File: config.mk
export PLATFORM = asap7
export DESIGN_NAME = ahb3_arbiter_flat
export DESIGN_NICKNAME = d
export VERILOG_FILES = /design/src/rtl/ahb3_arbiter_if.sv /design/src/rtl/ahb3_arbiter.sv /design/src/flat_wrapper.sv
export SDC_FILE = /design/constraint.sdc
export NUM_CORES = 1
export LEC_CHECK = 0
export BUFFER_PORTS_ARGS = -buffer_cell BUFx2_ASAP7_75t_R
export CAP_MARGIN = 20
export CORE_AREA = 1 1 10.7 10.9
export CORNER = BC
export CTS_BUF_LIST = BUFx16f_ASAP7_75t_R
export CTS_CLUSTER_DIAMETER = 10
export CTS_CLUSTER_SIZE = 20
export DETAILED_ROUTE_END_ITERATION = 12
export DIE_AREA = 0 0 11.7 11.9
export PLACE_DENSITY = 0.83
export SYNTH_ARGS = -nofsm -noshare
export SYNTH_HDL_FRONTEND = slang
export SYNTH_SLANG_ARGS = --single-unit
File: constraint.sdc
# times in ps, capacitances in fF
create_clock -name clk_i -period 555 [get_ports clk_i]
set_input_delay 55.5 -clock clk_i [delete_from_list [all_inputs] [get_ports clk_i]]
set_output_delay 55.5 -clock clk_i [all_outputs]
set_load 5 [all_outputs]
File: src/rtl/ahb3_arbiter_if.sv
// Bundles the per-master AHB-Lite ports and the shared decoder-side bus of
// the arbiter; the slave modport is the arbiter's view, master is the environment's.
interface ahb3_arbiter_if #(
    parameter int MASTERS = 2,
    parameter int XLEN    = 32,
    parameter int PLEN    = 32
);
    localparam int SW = XLEN >> 3;

    logic [MASTERS-1:0]           m_hsel_i;
    logic [MASTERS-1:0][PLEN-1:0] m_haddr_i;
    logic [MASTERS-1:0][XLEN-1:0] m_hwdata_i;
    logic [MASTERS-1:0]           m_hwrite_i;
    logic [MASTERS-1:0][2:0]      m_hsize_i;
    logic [MASTERS-1:0][2:0]      m_hburst_i;
    logic [MASTERS-1:0][SW-1:0]   m_hprot_i;
    logic [MASTERS-1:0][1:0]      m_htrans_i;
    logic [MASTERS-1:0]           m_hmastlock_i;
    logic [MASTERS-1:0][XLEN-1:0] m_hrdata_o;
    logic [MASTERS-1:0]           m_hready_o;
    logic [MASTERS-1:0]           m_hresp_o;

    logic                         bus_hsel_o;
    logic [PLEN-1:0]              bus_haddr_o;
    logic [XLEN-1:0]              bus_hwdata_o;
    logic                         bus_hwrite_o;
    logic [2:0]                   bus_hsize_o;
    logic [2:0]                   bus_hburst_o;
    logic [SW-1:0]                bus_hprot_o;
    logic [1:0]                   bus_htrans_o;
    logic                         bus_hmastlock_o;
    logic [XLEN-1:0]              bus_hrdata_i;
    logic                         bus_hready_i;
    logic                         bus_hresp_i;

    modport slave (
        input  m_hsel_i, m_haddr_i, m_hwdata_i, m_hwrite_i, m_hsize_i,
               m_hburst_i, m_hprot_i, m_htrans_i, m_hmastlock_i,
               bus_hrdata_i, bus_hready_i, bus_hresp_i,
        output m_hrdata_o, m_hready_o, m_hresp_o,
               bus_hsel_o, bus_haddr_o, bus_hwdata_o, bus_hwrite_o, bus_hsize_o,
               bus_hburst_o, bus_hprot_o, bus_htrans_o, bus_hmastlock_o
    );

    modport master (
        output m_hsel_i, m_haddr_i, m_hwdata_i, m_hwrite_i, m_hsize_i,
               m_hburst_i, m_hprot_i, m_htrans_i, m_hmastlock_i,
               bus_hrdata_i, bus_hready_i, bus_hresp_i,
        input  m_hrdata_o, m_hready_o, m_hresp_o,
               bus_hsel_o, bus_haddr_o, bus_hwdata_o, bus_hwrite_o, bus_hsize_o,
               bus_hburst_o, bus_hprot_o, bus_htrans_o, bus_hmastlock_o
    );
endinterface

File: src/rtl/ahb3_arbiter.sv
// Round-robin AHB3-Lite arbiter with burst/lock protection; address-phase and
// data-phase ownership are tracked separately to steer hwdata and responses.
module ahb3_arbiter #(
    parameter int MASTERS = 2,
    parameter int XLEN    = 32,
    parameter int PLEN    = 32
) (
    input logic          clk_i,
    input logic          rst_i,
    ahb3_arbiter_if.slave bus_if
);
    localparam int IW = (MASTERS > 1) ? $clog2(MASTERS) : 1;

    localparam logic [1:0] HTRANS_IDLE   = 2'b00;
    localparam logic [1:0] HTRANS_BUSY   = 2'b01;
    localparam logic [1:0] HTRANS_NONSEQ = 2'b10;
    localparam logic [1:0] HTRANS_SEQ    = 2'b11;

    localparam logic [2:0] HBURST_SINGLE = 3'b000;
    localparam logic [2:0] HBURST_INCR   = 3'b001;

    typedef logic [IW-1:0] idx_t;

    logic [MASTERS-1:0] req;
    idx_t               owner;
    idx_t               last;
    idx_t               downer;
    logic               dvalid;
    logic [4:0]         beat_cnt;
    logic               hold;
    logic               found;
    idx_t               winner;
    idx_t               cand;
    logic [4:0]         beat_load;

    always_comb begin
        req = '0;
        for (int i = 0; i < MASTERS; i++) begin
            req[i] = bus_if.m_hsel_i[i] & bus_if.m_htrans_i[i][1];
        end
    end

    // Address/control follow the address-phase owner; an unselected owner parks the bus IDLE.
    always_comb begin
        bus_if.bus_hsel_o   = bus_if.m_hsel_i[owner];
        bus_if.bus_haddr_o  = bus_if.m_haddr_i[owner];
        bus_if.bus_hwrite_o = bus_if.m_hwrite_i[owner];
        bus_if.bus_hsize_o  = bus_if.m_hsize_i[owner];
        bus_if.bus_hburst_o = bus_if.m_hburst_i[owner];
        bus_if.bus_hprot_o  = bus_if.m_hprot_i[owner];
        bus_if.bus_hwdata_o = bus_if.m_hwdata_i[downer];
        if (bus_if.m_hsel_i[owner]) begin
            bus_if.bus_htrans_o    = bus_if.m_htrans_i[owner];
            bus_if.bus_hmastlock_o = bus_if.m_hmastlock_i[owner];
        end else begin
            bus_if.bus_htrans_o    = HTRANS_IDLE;
            bus_if.bus_hmastlock_o = 1'b0;
        end
    end

    always_comb begin
        bus_if.m_hrdata_o = '0;
        bus_if.m_hready_o = '1;
        bus_if.m_hresp_o  = '0;
        for (int i = 0; i < MASTERS; i++) begin
            bus_if.m_hrdata_o[i] = bus_if.bus_hrdata_i;
            if (owner == idx_t'(i) || (dvalid && downer == idx_t'(i))) begin
                bus_if.m_hready_o[i] = bus_if.bus_hready_i;
            end else begin
                bus_if.m_hready_o[i] = ~req[i];
            end
            if (dvalid && downer == idx_t'(i)) begin
                bus_if.m_hresp_o[i] = bus_if.bus_hresp_i;
            end
        end
    end

    // INCR bursts load a zero count, so a SEQ beat of an INCR burst always holds.
    always_comb begin
        hold = 1'b0;
        if (bus_if.m_hmastlock_i[owner]) begin
            hold = 1'b1;
        end else begin
            case (bus_if.bus_htrans_o)
                HTRANS_BUSY:   hold = 1'b1;
                HTRANS_SEQ:    hold = (beat_cnt != 5'd1) ||
                                      (bus_if.bus_hburst_o == HBURST_INCR);
                HTRANS_NONSEQ: hold = (bus_if.bus_hburst_o != HBURST_SINGLE);
                default:       hold = 1'b0;
            endcase
        end
    end

    always_comb begin
        case (bus_if.bus_hburst_o)
            3'b010, 3'b011: beat_load = 5'd3;
            3'b100, 3'b101: beat_load = 5'd7;
            3'b110, 3'b111: beat_load = 5'd15;
            default:        beat_load = 5'd0;
        endcase
    end

    // Scan starts just after the last winner, so the current owner is considered last.
    always_comb begin
        winner = owner;
        found  = 1'b0;
        cand   = last;
        for (int k = 0; k < MASTERS; k++) begin
            cand = (cand == idx_t'(MASTERS - 1)) ? '0 : cand + idx_t'(1);
            if (!found && req[cand]) begin
                winner = cand;
                found  = 1'b1;
            end
        end
    end

    always_ff @(posedge clk_i or negedge rst_i) begin
        if (!rst_i) begin
            owner    <= '0;
            last     <= idx_t'(MASTERS - 1);
            downer   <= '0;
            dvalid   <= 1'b0;
            beat_cnt <= '0;
        end else if (bus_if.bus_hready_i) begin
            downer <= owner;
            dvalid <= bus_if.bus_htrans_o[1];
            if (bus_if.bus_htrans_o == HTRANS_NONSEQ) begin
                beat_cnt <= beat_load;
            end else if (bus_if.bus_htrans_o == HTRANS_SEQ && beat_cnt != 5'd0) begin
                beat_cnt <= beat_cnt - 5'd1;
            end
            if (!hold && found) begin
                owner <= winner;
                last  <= winner;
            end
        end
    end
endmodule

File: src/flat_wrapper.sv
// flat-port wrapper written by rule: the top's interface ports become plain ports
module ahb3_arbiter_flat 
#(
    parameter int MASTERS = 2,
    parameter int XLEN    = 32,
    parameter int PLEN    = 32
)
  (clk_i, rst_i, bus_if_m_hsel_i, bus_if_m_haddr_i, bus_if_m_hwdata_i, bus_if_m_hwrite_i, bus_if_m_hsize_i, bus_if_m_hburst_i, bus_if_m_hprot_i, bus_if_m_htrans_i, bus_if_m_hmastlock_i, bus_if_bus_hrdata_i, bus_if_bus_hready_i, bus_if_bus_hresp_i, bus_if_m_hrdata_o, bus_if_m_hready_o, bus_if_m_hresp_o, bus_if_bus_hsel_o, bus_if_bus_haddr_o, bus_if_bus_hwdata_o, bus_if_bus_hwrite_o, bus_if_bus_hsize_o, bus_if_bus_hburst_o, bus_if_bus_hprot_o, bus_if_bus_htrans_o, bus_if_bus_hmastlock_o);
  ahb3_arbiter_if #(.MASTERS(MASTERS), .XLEN(XLEN), .PLEN(PLEN)) bus_if_i ();
  input logic clk_i;
  input logic rst_i;
  input wire logic [$bits(bus_if_i.m_hsel_i)-1:0] bus_if_m_hsel_i;
  input wire logic [$bits(bus_if_i.m_haddr_i)-1:0] bus_if_m_haddr_i;
  input wire logic [$bits(bus_if_i.m_hwdata_i)-1:0] bus_if_m_hwdata_i;
  input wire logic [$bits(bus_if_i.m_hwrite_i)-1:0] bus_if_m_hwrite_i;
  input wire logic [$bits(bus_if_i.m_hsize_i)-1:0] bus_if_m_hsize_i;
  input wire logic [$bits(bus_if_i.m_hburst_i)-1:0] bus_if_m_hburst_i;
  input wire logic [$bits(bus_if_i.m_hprot_i)-1:0] bus_if_m_hprot_i;
  input wire logic [$bits(bus_if_i.m_htrans_i)-1:0] bus_if_m_htrans_i;
  input wire logic [$bits(bus_if_i.m_hmastlock_i)-1:0] bus_if_m_hmastlock_i;
  input wire logic [$bits(bus_if_i.bus_hrdata_i)-1:0] bus_if_bus_hrdata_i;
  input wire logic [$bits(bus_if_i.bus_hready_i)-1:0] bus_if_bus_hready_i;
  input wire logic [$bits(bus_if_i.bus_hresp_i)-1:0] bus_if_bus_hresp_i;
  output wire logic [$bits(bus_if_i.m_hrdata_o)-1:0] bus_if_m_hrdata_o;
  output wire logic [$bits(bus_if_i.m_hready_o)-1:0] bus_if_m_hready_o;
  output wire logic [$bits(bus_if_i.m_hresp_o)-1:0] bus_if_m_hresp_o;
  output wire logic [$bits(bus_if_i.bus_hsel_o)-1:0] bus_if_bus_hsel_o;
  output wire logic [$bits(bus_if_i.bus_haddr_o)-1:0] bus_if_bus_haddr_o;
  output wire logic [$bits(bus_if_i.bus_hwdata_o)-1:0] bus_if_bus_hwdata_o;
  output wire logic [$bits(bus_if_i.bus_hwrite_o)-1:0] bus_if_bus_hwrite_o;
  output wire logic [$bits(bus_if_i.bus_hsize_o)-1:0] bus_if_bus_hsize_o;
  output wire logic [$bits(bus_if_i.bus_hburst_o)-1:0] bus_if_bus_hburst_o;
  output wire logic [$bits(bus_if_i.bus_hprot_o)-1:0] bus_if_bus_hprot_o;
  output wire logic [$bits(bus_if_i.bus_htrans_o)-1:0] bus_if_bus_htrans_o;
  output wire logic [$bits(bus_if_i.bus_hmastlock_o)-1:0] bus_if_bus_hmastlock_o;
  assign bus_if_i.m_hsel_i = bus_if_m_hsel_i;
  assign bus_if_i.m_haddr_i = bus_if_m_haddr_i;
  assign bus_if_i.m_hwdata_i = bus_if_m_hwdata_i;
  assign bus_if_i.m_hwrite_i = bus_if_m_hwrite_i;
  assign bus_if_i.m_hsize_i = bus_if_m_hsize_i;
  assign bus_if_i.m_hburst_i = bus_if_m_hburst_i;
  assign bus_if_i.m_hprot_i = bus_if_m_hprot_i;
  assign bus_if_i.m_htrans_i = bus_if_m_htrans_i;
  assign bus_if_i.m_hmastlock_i = bus_if_m_hmastlock_i;
  assign bus_if_i.bus_hrdata_i = bus_if_bus_hrdata_i;
  assign bus_if_i.bus_hready_i = bus_if_bus_hready_i;
  assign bus_if_i.bus_hresp_i = bus_if_bus_hresp_i;
  assign bus_if_m_hrdata_o = bus_if_i.m_hrdata_o;
  assign bus_if_m_hready_o = bus_if_i.m_hready_o;
  assign bus_if_m_hresp_o = bus_if_i.m_hresp_o;
  assign bus_if_bus_hsel_o = bus_if_i.bus_hsel_o;
  assign bus_if_bus_haddr_o = bus_if_i.bus_haddr_o;
  assign bus_if_bus_hwdata_o = bus_if_i.bus_hwdata_o;
  assign bus_if_bus_hwrite_o = bus_if_i.bus_hwrite_o;
  assign bus_if_bus_hsize_o = bus_if_i.bus_hsize_o;
  assign bus_if_bus_hburst_o = bus_if_i.bus_hburst_o;
  assign bus_if_bus_hprot_o = bus_if_i.bus_hprot_o;
  assign bus_if_bus_htrans_o = bus_if_i.bus_htrans_o;
  assign bus_if_bus_hmastlock_o = bus_if_i.bus_hmastlock_o;
  ahb3_arbiter #(.MASTERS(MASTERS), .XLEN(XLEN), .PLEN(PLEN)) u_core (.clk_i(clk_i), .rst_i(rst_i), .bus_if(bus_if_i));
endmodule
After elaboration in Yosys (flattened, before gate mapping)

Index checks and enable logic that the tools add are counted.

Reductions and logical operators: 18
$lt $le $gt $ge: 4
Equal/unequal tests: 11
Add/sub/neg operators: 3
Mux-type cells: 39
Bitwise operators: 6

Operators with widths:

| kind                                                  | count |
|---|---|
| 2-to-1 mux 32 bit                                     | 4 |
| 2-to-1 mux 1 bit                                      | 22 |
| == test 3 bit, second input constant                  | 4 |
| 2-to-1 mux 3 bit                                      | 4 |
| case mux 4 bit (3 select lines)                       | 1 |
| 2-to-1 mux 5 bit                                      | 2 |
| < comparator 1 x 2 -> 1 bit, second input constant    | 4 |
| 2-to-1 mux 4 bit                                      | 2 |
| == test 3 x 2 -> 1 bit, second input constant         | 2 |
| 2-to-1 mux 2 bit                                      | 3 |
| OR reduction 2 bit                                    | 3 |
| logical AND 1 bit                                     | 5 |
| inequality test 5 x 1 -> 1 bit, second input constant | 1 |
| nonzero test 5 bit                                    | 1 |
| subtractor 5 x 1 -> 5 bit, second input constant      | 1 |
| == test 2 bit, second input constant                  | 2 |
| NOT 1 bit                                             | 4 |
| AND reduction 2 bit                                   | 2 |
| == test 3 x 1 -> 1 bit, second input constant         | 1 |
| logical OR 1 bit                                      | 3 |
| case mux 1 bit (3 select lines)                       | 1 |
| nonzero test 3 bit                                    | 1 |
| adder 1 bit, second input constant                    | 2 |
| bitwise AND 1 bit                                     | 2 |
| other kinds (3)                                       | 4 |

Word-level logic and storage cells: 86
Output and inout port bits: 147
Bits in registers: 9

Longest topological paths before layout

Gate-level depths: netlist of the first run.

Depth after elaboration: 10
Depth in mapped cells: 7
Mapped depth without buffers: 5

Worst setup path after synthesis of the first run

OpenSTA, ideal clock, no wires.

Kind: register to register
From: register u_core.beat_cnt[0]
To: register u_core.beat_cnt[0]
Arrival: 195.8 ps
Cell stages (with the launch flop): 6
Setup slack: 344.0 ps
Library setup time: 15.2 ps
Buffers on the path: 0
Cell sequence: DFFASRHQNx1 -> AND2x4 -> AND4x1 -> AOI211x1 -> OA211x2 -> AOI21x1

Word-level cells in the longest chain between the ends: 4

Ends and longest elaborated chain:

| item                                                              | line                | source |
|---|---|---|
| start: declaration                                                | ahb3_arbiter.sv:29  | `logic [4:0] beat_cnt;` |
| start signal: assignment                                          | ahb3_arbiter.sv:128 | `beat_cnt <= beat_load;` |
| start signal: assignment                                          | ahb3_arbiter.sv:130 | `beat_cnt <= beat_cnt - 5'd1;` |
| branches (longest 4 deep; another with subtractor 5 x 1 -> 5 bit) | n/a                 |  |

Several ways; the timed one is not identified. The select of a mux whose other input is x is not followed.
A chain may end at the register's enable or synchronous reset.

Worst setup path in the final report of the first run

From: register u_core.downer
To: output bus_if_bus_hwdata_o[12]

Word-level cells in the longest chain between the ends: 2

Ends and longest elaborated chain:

| item                                                  | line                | source |
|---|---|---|
| start: declaration                                    | ahb3_arbiter.sv:27  | `idx_t downer;` |
| start signal: assignment                              | ahb3_arbiter.sv:125 | `downer <= owner;` |
| 2-to-1 mux 32 bit (not written as such) (2 in series) | ahb3_arbiter.sv:51  | `bus_if.bus_hwdata_o = bus_if.m_hwdata_i[downer];` |
| end: declaration                                      | flat_wrapper.sv:29  | `output wire logic [$bits(bus_if_i.bus_hwdata_o)-1:0] bus_if_bus_hwdata_o;` |

No other way between the ends. The select of a mux whose other input is x is not followed.

==> impl_results.md, run 1 <==
* R2r worst-path depth at 6
* Pleak at about 0.029 uW
* Worst slew margin at 0.456
* First-iteration detailed-routing DRC count at 79
* Crit path required time at 500 ps
* Status: completed
* First-pass GRT wire length at 1650 um
* CP max stage delay at around 110 ps
* Largest net degree at the start of global routing at 52
* Count of final max-slew check failures at 0
* Worst Setup SP: u_core.downer$_DFFE_PN0P_
* Startpoint types: flop
* Drt pass-1 iters at 4
* Area Overhead vs Synth at 49.1%
* Commonest cells post-synth: 83 x AND2x2, 82 x AO21x1, 82 x BUFx2
* Crit path capture: bus_if_bus_hwdata_o[12]
* DRT Wirelength at roughly 1100 um
* DR WL M3 at ~440 um
* Ports at about 340
* Initial Util at 0.329
* Site Rows at 36
* Dpl hpwl at between 900 and 1000 um
* Root buffer cell: BUFx16f
* CTS Buf Count at 3
* Worst Max-Slew Pin Slew at ~170 ps
* Dpl ws at 223 ps
* Drc violations at 0
* Tmin final at around 370 ps
* # resized after CTS at 0
* Final instance area at about 46 um2
* M4 wire len at around 210 um
* Htree depth at 1
* # diodes at 0
* Vias in the first global route at about 3500
* CTS Buffer Depth at 2
* Reg2Reg Launch Point: u_core.owner$_DFFE_PN0P_
* Final Hold Violating Endpoints at 0
* Worst skew pair latency at 27 ps
* Sequential fraction of the synthesis area at 0.110
* Placement Cell Area at ~45 um2
* FFs w/ async S/R, synth at 1.00
* Post-synthesis register bit count at 9
* Synth cell types at 30
* Synthesized instance count at ~330
* Final net count at 695
* Crit path cell chain: INVx1, AO21x1, BUFx2
* WS Path Type: reg -> out
* Most common cell in the synthesized netlist: AND2x2
* Post-CTS Setup Bufs at 0
* Slowest cell on crit path: INVx1
* Chip Height at 11.9 um
* Top cell type's share of synthesized area at 0.235
* Tcrit/Tclk final at 0.658
* Clock transition at the registers of the reported paths at 6 ps
* PnR worst setup slack at 190 ps
* Num Clock Sinks at 9
* Core area at about 94 um2
* Setup TNS at 0 ps
* Post-layout util at 0.490
* DR vias at 3497
* Drt wl/cell at 1.95 um
* Post-synth top area cell: AND2x2
* Total power at ~540 uW
* CTS tree: done
* All-Layer GR Usage at 0.0911
* Syn Area/Cell at roughly 0.095 um2
* # port buffers at 244
* Max cap viols at 0
* GPL Wtd Cong at ~0.57
* Worst Path Arrival at 310 ps
* Synthesized area at 30.9 um2
* Share of cells above drive strength 1 at 0.702
* Vias per cell at just over 6
* Wl on M2 at 336 um
* Critical R2R Capture: u_core.beat_cnt[0]$_DFFE_PN0P_
* Die extent in x at roughly 12 um
* Setup Viol. Count Final at 0
* P per Cell Area at 11700 mW/mm2
* ANT nets after route at 0
* Nature of the critical path endpoint: output pin
* Fill cells at between 400 and 500
* Die area at 139 um2
* RSZ-0062 raised after global routing: false
* R2R setup slack at ~260 ps
* Maximum vdd drop at about 0.0035 V
* CP Max Fanout at 36
* Most used DFF post-synth: DFFASRHQNx1
* Ys Warns at 1
* Skew final at between 0.8 and 0.9 ps
* Main area contributors after synthesis: AND2x2 24%, AO21x1 23%, BUFx2 19%
* Hold crit path type: in -> async
* Highest clock rate at between 2 and 3 GHz
* Gr ovfl total at 0
* Highest metal used: M6
* CTS Hold Bufs at 0
-- final cells by class --
class                   instances  area [um2]  share of cell area
inverters                      10       0.437             0.00949
multi-input cells             222        20.8               0.451
clock inverters                 1      0.0437            0.000949
repair buffers                246        18.0               0.390
flip-flops and latches          9        3.41              0.0741
tie cells                       9       0.394             0.00854
well taps                      72        2.10              0.0456
clock buffers                   3       0.962              0.0209
-- power breakdown --
group          internal [uW]  total (uW)  switching [uW]
Combinational            193         418             226
Clock                   49.5        62.3            12.9
Sequential              35.1        56.9            21.8
Total                    277         537             260
-- layer usage --
layer | GRT usage | up-vias
M7 | 0 | -
M2 | 0.173 | 1613
M4 | 0.0575 | 164
M5 | 0.0411 | 45
M1 | - | 1365
M6 | 0.0128 | 0
M3 | 0.170 | 310
-- layout by cell type (no fill, tap or decap) --
cell / n
BUFx2: 244
AND2x2: 83
AO21x1: 82
INVx1: 11
OA21x2: 9
DFFASRHQNx1: 9
TIEHIx1: 9
NAND2x1: 7
OAI21x1: 6
AND3x1: 5
OA211x2: 4
OR3x1: 3
NOR2x1: 3
BUFx16f: 3
AO32x1: 2
AND2x4: 2
OR2x2: 2
AO22x1: 2
AOI22x1: 2
BUFx3: 2
NAND3x1: 1
AO21x2: 1
AND4x1: 1
AOI211x1: 1
AOI21x1: 1
OAI22x1: 1
NOR3x1: 1
AND5x1: 1
AO211x2: 1
OR4x1: 1
-- logic make-up after synthesis --
logic type	count (synthesis)	synth area share
DFF	9	0.110
AOI/OAI and AO/OA	112	0.350
and+or+nand+nor	110	0.322
other	1	0.00142
buffers and inverters	94	0.216
-- registers in the layout, summed over array words and instances (netlist names) --
signal and count:
u_core.dvalid 1, u_core.beat_cnt 5, u_core.downer 1, u_core.owner 1, u_core.last 1
-- worst min path at each step --
stage | start | to | slack [ps]
global route | rst_i | u_core.beat_cnt[2]$_DFFE_PN0P_ | 29
global placement | u_core.beat_cnt[3]$_DFFE_PN0P_ | u_core.beat_cnt[3]$_DFFE_PN0P_ | 44
floorplan | rst_i | u_core.last$_DFFE_PN1P_ | 30
detailed placement | u_core.beat_cnt[3]$_DFFE_PN0P_ | u_core.beat_cnt[3]$_DFFE_PN0P_ | 45
finish | rst_i | u_core.beat_cnt[2]$_DFFE_PN0P_ | 29
CTS | rst_i | u_core.beat_cnt[2]$_DFFE_PN0P_ | 30
-- stage by stage --
| stage | cells | hold slack [ps] |
|---|---|---|
| 2_1_floorplan | 334 | 29.7 |
| 3_3_place_gp | 568 | 43.6 |
| 3_5_place_dp | 568 | 44.5 |
| 4_1_cts | 572 | 29.6 |
| 5_1_grt | 572 | 29.1 |
| 6_report | 572 | 29.4 |
-- worst max-delay path: cells and delay by family (launching register included) --
| kind | cells | cell delay [ps] |
|---|---|---|
| AO/OA/AOI/OAI | 1 | 39 |
| flip-flops | 1 | 103 |
| buffers and inverters | 2 | 129 |
No activity file was read; power rests on OpenSTA's default activity.
==> inputs of run 2 (changes only) <==
- CORE_AREA: 1 1 10.7 10.9 -> not set
- CORE_MARGIN: not set -> 1
- CORE_UTILIZATION: not set -> 34
- DIE_AREA: 0 0 11.7 11.9 -> not set
- PLACE_DENSITY: 0.83 -> 0.85
- clock period: 555 -> 360 ps (I/O delays scaled with it)
==> impl_results.md, run 2 (synthesis gave the netlist of run 1 again) <==
* Clock share of power at 0.118 (was 0.116)
* CTS Buf Count at 3 (unchanged)
* Reg power frac at 0.087 (was 0.106)
* Final std cells w/o fill at 571 (was 572)
* Gr ovfl total at 0 (unchanged)
* Tmin final at roughly 260 ps
* Count of final max-slew check failures at 0 (unchanged)
* Worst Path Arrival at 273 ps (was 310 ps)
* Highest clock rate at 3.85 GHz
* Vias in the first global route at 3624 (was 3493)
* Seq. cell area at 3.41 um2 (unchanged)
* P per Cell Area at 18000 mW/mm2 (was 11700 mW/mm2)
* Root buffer cell: BUFx16f (unchanged)
* Num Clock Sinks at 9 (unchanged)
* ANT nets after route at 0 (unchanged)
* RSZ-0062 raised after global routing: false (unchanged)
* Commonest non-fill, non-tap cells in the layout: 244 x BUFx2, 83 x AND2x2, 82 x AO21x1 (unchanged)
* Hold crit path type: in -> async (unchanged)
* Tcrit/Tclk final at 0.722
* First-iteration detailed-routing DRC count at 65 (was 79)
* Worst skew pair latency at 27 ps (about the same)
* Internal power at 428 uW (was 277 uW)
* Crit path required time at 373 ps (was 500 ps)
* Site Rows at 35 (was 36)
* DR vias at 3580 (was 3497)
* Skew final at 1.07 ps (was 0.899 ps)
* Status: completed (unchanged)
* Worst slew margin at 0.486 (was 0.456)
* Post-layout util at 0.513 (was 0.490)
* WS Path Type: reg -> reg (was reg -> out)
* Footprint of the multi-input gates at 20.8 um2 (unchanged)
* Drt pass-1 iters at 3 (was 4)
* Vias per cell at 6.27 (was 6.11)
* Dpl hpwl at 1010 um (was 990 um)
* Slowest cell on crit path: OA211x2 (was INVx1)
* Crit path cell chain: BUFx3, NAND3x1, OA21x2, AOI211x1, OA211x2, AOI21x1 (was INVx1, AO21x1, BUFx2)
* Dpl cells at 567 (was 568)
* Pleak at 0.0290 uW (was 0.0289 uW)
* Maximum vdd drop at 0.00537 V (was 0.00351 V)
* Final net count at 696 (was 695)
* Drt wl/cell at 2.02 um (was 1.95 um)
* Net Sw Frac at 0.485 (was 0.484)
* Area Overhead vs Synth at 49.3% (was 49.1%)
* DRT Wirelength at 1150 um (was 1120 um)
* Max FFs per register at 5 (unchanged)
* Startpoint types: flop (unchanged)
* Commonest non-fill, non-tap cell in the layout: BUFx2 (unchanged)
* Fill cells at 514 (was 478)
* Ports at 341 (unchanged)
* All-Layer GR Usage at 0.101 (was 0.0911)
* Reg2Reg Launch Point: u_core.owner$_DFFE_PN0P_ (unchanged)
* First-pass GRT wire length at 1760 um (was 1650 um)
* Max cap viols at 0 (unchanged)
* Htree depth at 1 (unchanged)
* R2R setup slack at 100 ps (was 261 ps)
* CTS Buffer Depth at 2 (unchanged)
* CTS tree: done (unchanged)
* # port buffers at 244 (unchanged)
* Worst Setup SP: u_core.owner$_DFFE_PN0P_ (was u_core.downer$_DFFE_PN0P_)
* Gate power share at 0.796 (was 0.778)
* # resized after CTS at 0 (unchanged)
* Clock transition at the registers of the reported paths at 6 ps (about the same)
* GPL Wtd Cong at 0.559 (was 0.575)
* Setup TNS at 0 ps (unchanged)
* Setup Viol. Count Final at 0 (unchanged)
* Die area at 133 um2 (was 139 um2)
* Post-CTS Setup Bufs at 0 (unchanged)
* Net Switching at 403 uW (was 260 uW)
* CP Max Fanout at 56 (was 36)
* Worst Max-Slew Pin Slew at 164 ps (was 174 ps)
* CTS Hold Bufs at 0 (unchanged)
* Core area at 89.8 um2 (was 94.0 um2)
* Drc violations at 0 (unchanged)
* Final Hold Violating Endpoints at 0 (unchanged)
* Die extent in x at 11.5 um (was 11.7 um)
* # diodes at 0 (unchanged)
* Share of cells above drive strength 1 at 0.705 (was 0.702)
* Chip Height at 11.5 um (was 11.9 um)
* Nature of the critical path endpoint: flop (was output pin)
* Largest net degree at the start of global routing at 57 (was 52)
* Initial Util at 0.344 (was 0.329)
* CP max stage delay at 52 ps (was 108 ps)
* Top reg by flops: u_core.beat_cnt (unchanged)
run 2: changes by cell type in the layout (fill, tap and decap cells not counted):
cell / delta
BUFx3: +1
INVx1: -1
INVx2: +1
run 2: layout make-up:
cell class,count,area share
inverter,10,0.00948
tie,9,0.00854
clock inverter,1,0.00126
timing repair buffer,247,0.391
tap,70,0.0443
multi-input combinational,222,0.450
clock buffer,3,0.0209
sequential,9,0.0740
run 2: stage by stage:
step	cell area, um2	hold slack (ps)	power, uW	setup WS [ps]
2_1_floorplan	31.2	10.2	609	149
3_3_place_gp	45.1	40.8	729	112
3_5_place_dp	45.1	40.7	735	108
4_1_cts	46.1	9.43	834	109
5_1_grt	46.1	9.38	859	98.1
6_report	46.1	9.42	831	100
run 2: worst max-delay path: cells and delay by family, from the launching register on:
| kind | cells | cell delay (ps) |
|---|---|---|
| simple gates | 1 | 27 |
| buf+inv | 1 | 37 |
| compound gates | 4 | 122 |
| flops | 1 | 41 |
run 2: power groups by stage:
stage	combinational [uW]	sequential [uW]	clock (uW)
5_1_grt	686	72.9	101
3_3_place_gp	657	71.7	0
6_report	661	72.0	97.9
3_5_place_dp	663	72.4	0
2_1_floorplan	539	70.0	0
4_1_cts	664	71.9	98.4
run 2: worst paths after layout:
| path | endpoint | depth (start not counted) |
|---|---|---|
| min | u_core.beat_cnt[0]$_DFFE_PN0P_ | 1 |
| max | u_core.beat_cnt[0]$_DFFE_PN0P_ | 6 |
| max in group asynchronous | u_core.last$_DFFE_PN1P_ | 1 |
| max reg2reg | u_core.beat_cnt[0]$_DFFE_PN0P_ | 6 |
| min in group clk_i | u_core.downer$_DFFE_PN0P_ | 2 |
| min reg2reg | u_core.beat_cnt[3]$_DFFE_PN0P_ | 1 |
run 2: per-layer routing:
metal	vias up	wire length [um]	part of all wire	track usage
M1	1367	-	-	-
M2	1658	375	0.33	0.199
M3	336	423	0.37	0.168
M4	168	213	0.19	0.0741
M5	49	123	0.11	0.0542
M6	2	15	0.013	0.0147
M7	-	0	0	0
==> inputs of run 3 (changes only) <==
- CORE_UTILIZATION: 34 -> 30
- PLACE_DENSITY: 0.85 -> 0.79
- clock period: 360 -> 238 ps (I/O delays scaled with it)
==> impl_results.md, run 3 (synthesis gave the netlist of run 1 again) <==
* Crit path cell chain: INVx1, BUFx3, AO21x1, BUFx2 (was BUFx3, NAND3x1, OA21x2, AOI211x1, OA211x2, AOI21x1)
* Wl on M2 at 377 um (was 375 um)
* Ports at 341 (unchanged)
* CP max stage delay at 43 ps (was 52 ps)
* Largest net degree at the start of global routing at 57 (unchanged)
* # diodes at 0 (unchanged)
* First-iteration detailed-routing DRC count at 37 (was 65)
* WS Path Type: reg -> out (was reg -> reg)
* Num Clock Sinks at 9 (unchanged)
* Status: completed (unchanged)
* CTS tree: done (unchanged)
* Commonest non-fill, non-tap cells in the layout: 245 x BUFx2, 83 x AND2x2, 82 x AO21x1 (was 244 x BUFx2, 83 x AND2x2, 82 x AO21x1)
* CP Max Fanout at 30 (was 56)
* Drc violations at 0 (unchanged)
* Tcrit/Tclk final at 0.918
* First-pass GRT wire length at 1710 um (was 1760 um)
* Site Rows at 37 (was 35)
* Area Overhead vs Synth at 51.2% (was 49.3%)
* Htree depth at 1 (unchanged)
* DR WL M3 at 435 um (was 423 um)
* Worst Path Arrival at 195 ps (was 273 ps)
* Max FFs per register at 5 (unchanged)
* Die area at 148 um2 (was 133 um2)
* Chip Height at 12.1 um (was 11.5 um)
* Slowest cell on crit path: DFFASRHQNx1 (was OA211x2)
* Crit path required time at 214 ps (was 373 ps)
* Top reg by flops: u_core.beat_cnt (unchanged)
* Gr ovfl total at 0 (unchanged)
* Setup Viol. Count Final at 0 (unchanged)
* CTS Buffer Depth at 2 (unchanged)
* Drt pass-1 iters at 2 (was 3)
* Nature of the critical path endpoint: output pin (was flop)
* Die extent in x at 12.1 um (was 11.5 um)
* Initial Util at 0.306 (was 0.344)
* Tmin final at between 200 and 250 ps
* Max cap viols at 0 (unchanged)
* Vias per cell at 6.11 (was 6.27)
* Vias in the first global route at 3528 (was 3624)
* Root buffer cell: BUFx16f (unchanged)
* Count of final max-slew check failures at 0 (unchanged)
* # resized after CTS at 0 (unchanged)
* # port buffers at 244 (unchanged)
* M4 wire len at 186 um (was 213 um)
* ANT nets after route at 0 (unchanged)
* Skew final at 0.664 ps (was 1.07 ps)
* GPL Wtd Cong at 0.557 (was 0.559)
* CTS Buf Count at 3 (unchanged)
* Clock transition at the registers of the reported paths at 6 ps (about the same)
* Highest clock rate at ~4.6 GHz
* Worst Max-Slew Pin Slew at 76.8 ps (was 164 ps)
* Hold crit path type: in -> async (unchanged)
* Startpoint types: flop (unchanged)
* Dpl hpwl at 1000 um (was 1010 um)
* Total power at 1260 uW (was 831 uW)
* Commonest non-fill, non-tap cell in the layout: BUFx2 (unchanged)
* DRT Wirelength at 1130 um (was 1150 um)
* RSZ-0062 raised after global routing: false (unchanged)
* Core area at 101 um2 (was 89.8 um2)
* Highest metal used: M6
* All-Layer GR Usage at 0.0876 (was 0.101)
* Setup TNS at 0 ps (unchanged)
* P per Cell Area at 27000 mW/mm2 (was 18000 mW/mm2)
* Share of cells above drive strength 1 at 0.706 (was 0.705)
* Maximum vdd drop at 0.00816 V (was 0.00537 V)
* DR vias at 3541 (was 3580)
* Final Hold Violating Endpoints at 0 (unchanged)
* Worst skew pair latency at 27 ps (about the same)
* Final net count at 701 (was 696)
* Pleak at 0.0294 uW (was 0.0290 uW)
* Drt wl/cell at 1.95 um (was 2.02 um)
* Worst slew margin at 0.760 (was 0.486)
run 3: final timing paths:
check	startpoint	to	slack, ps	cells after the start
setup / recovery	u_core.owner$_DFFE_PN0P_	bus_if_bus_hsize_o[2]	19	4
hold / removal	rst_i	u_core.beat_cnt[0]$_DFFE_PN0P_	9	2
setup reg to reg	u_core.owner$_DFFE_PN0P_	u_core.owner$_DFFE_PN0P_	26	6
hold reg to reg	u_core.beat_cnt[3]$_DFFE_PN0P_	u_core.beat_cnt[3]$_DFFE_PN0P_	46	1
max in group asynchronous	rst_i	u_core.last$_DFFE_PN1P_	208	2
min in group clk_i	bus_if_bus_hready_i	u_core.downer$_DFFE_PN0P_	14	2
run 3: worst max-delay path, delay by kind of cell (launching register included):
kind,cells,cell delay [ps]
AOI/OAI and AO/OA,1,25
buffers and inverters,3,89
DFF,1,43
run 3: cell type report:
cell class              count  area, um2
inverters                  10      0.437
flip-flops and latches      9       3.41
clock inverters             1     0.0437
clock buffers               3      0.962
well taps                  74       2.16
tie cells                   9      0.394
fillers                   544       54.2
repair buffers            252       18.5
multi-input cells         222       20.8
run 3: timing repair:
action,in CTS,in global routing
setup buffers,0,0
hold buffers,1,0
endpoints found under the hold margin,8,0
run 3: where the power goes:
part	switching [uW]	internal (uW)	total, uW	leakage (uW)
Clock	30.2	115	146	0.000995
Sequential	28.2	81.8	110	0.00102
Combinational	552	455	1010	0.0274
Total	611	652	1260	0.0294
run 3: layer usage:
layer	up-vias	GRT usage
M7	-	0
M6	0	0.0102
M5	44	0.0447
M4	167	0.0513
M3	318	0.149
M2	1635	0.184
M1	1377	-
run 3: through the flow:
| stage | setup slack, ps | cell area [um2] | instances | utilization | hold WS (ps) |
|---|---|---|---|---|---|
| after floorplan | 27.0 | 31.2 | 334 | - | -1.99 |
| after global placement | 30.2 | 45.6 | 575 | 0.452 | 28.7 |
| after detailed placement | 24.6 | 45.6 | 575 | 0.452 | 28.9 |
| after CTS | 20.5 | 46.7 | 580 | 0.463 | 9.28 |
| after global routing | 13.2 | 46.7 | 580 | 0.463 | 9.80 |
| final | 19.4 | 46.7 | 580 | 0.463 | 9.19 |
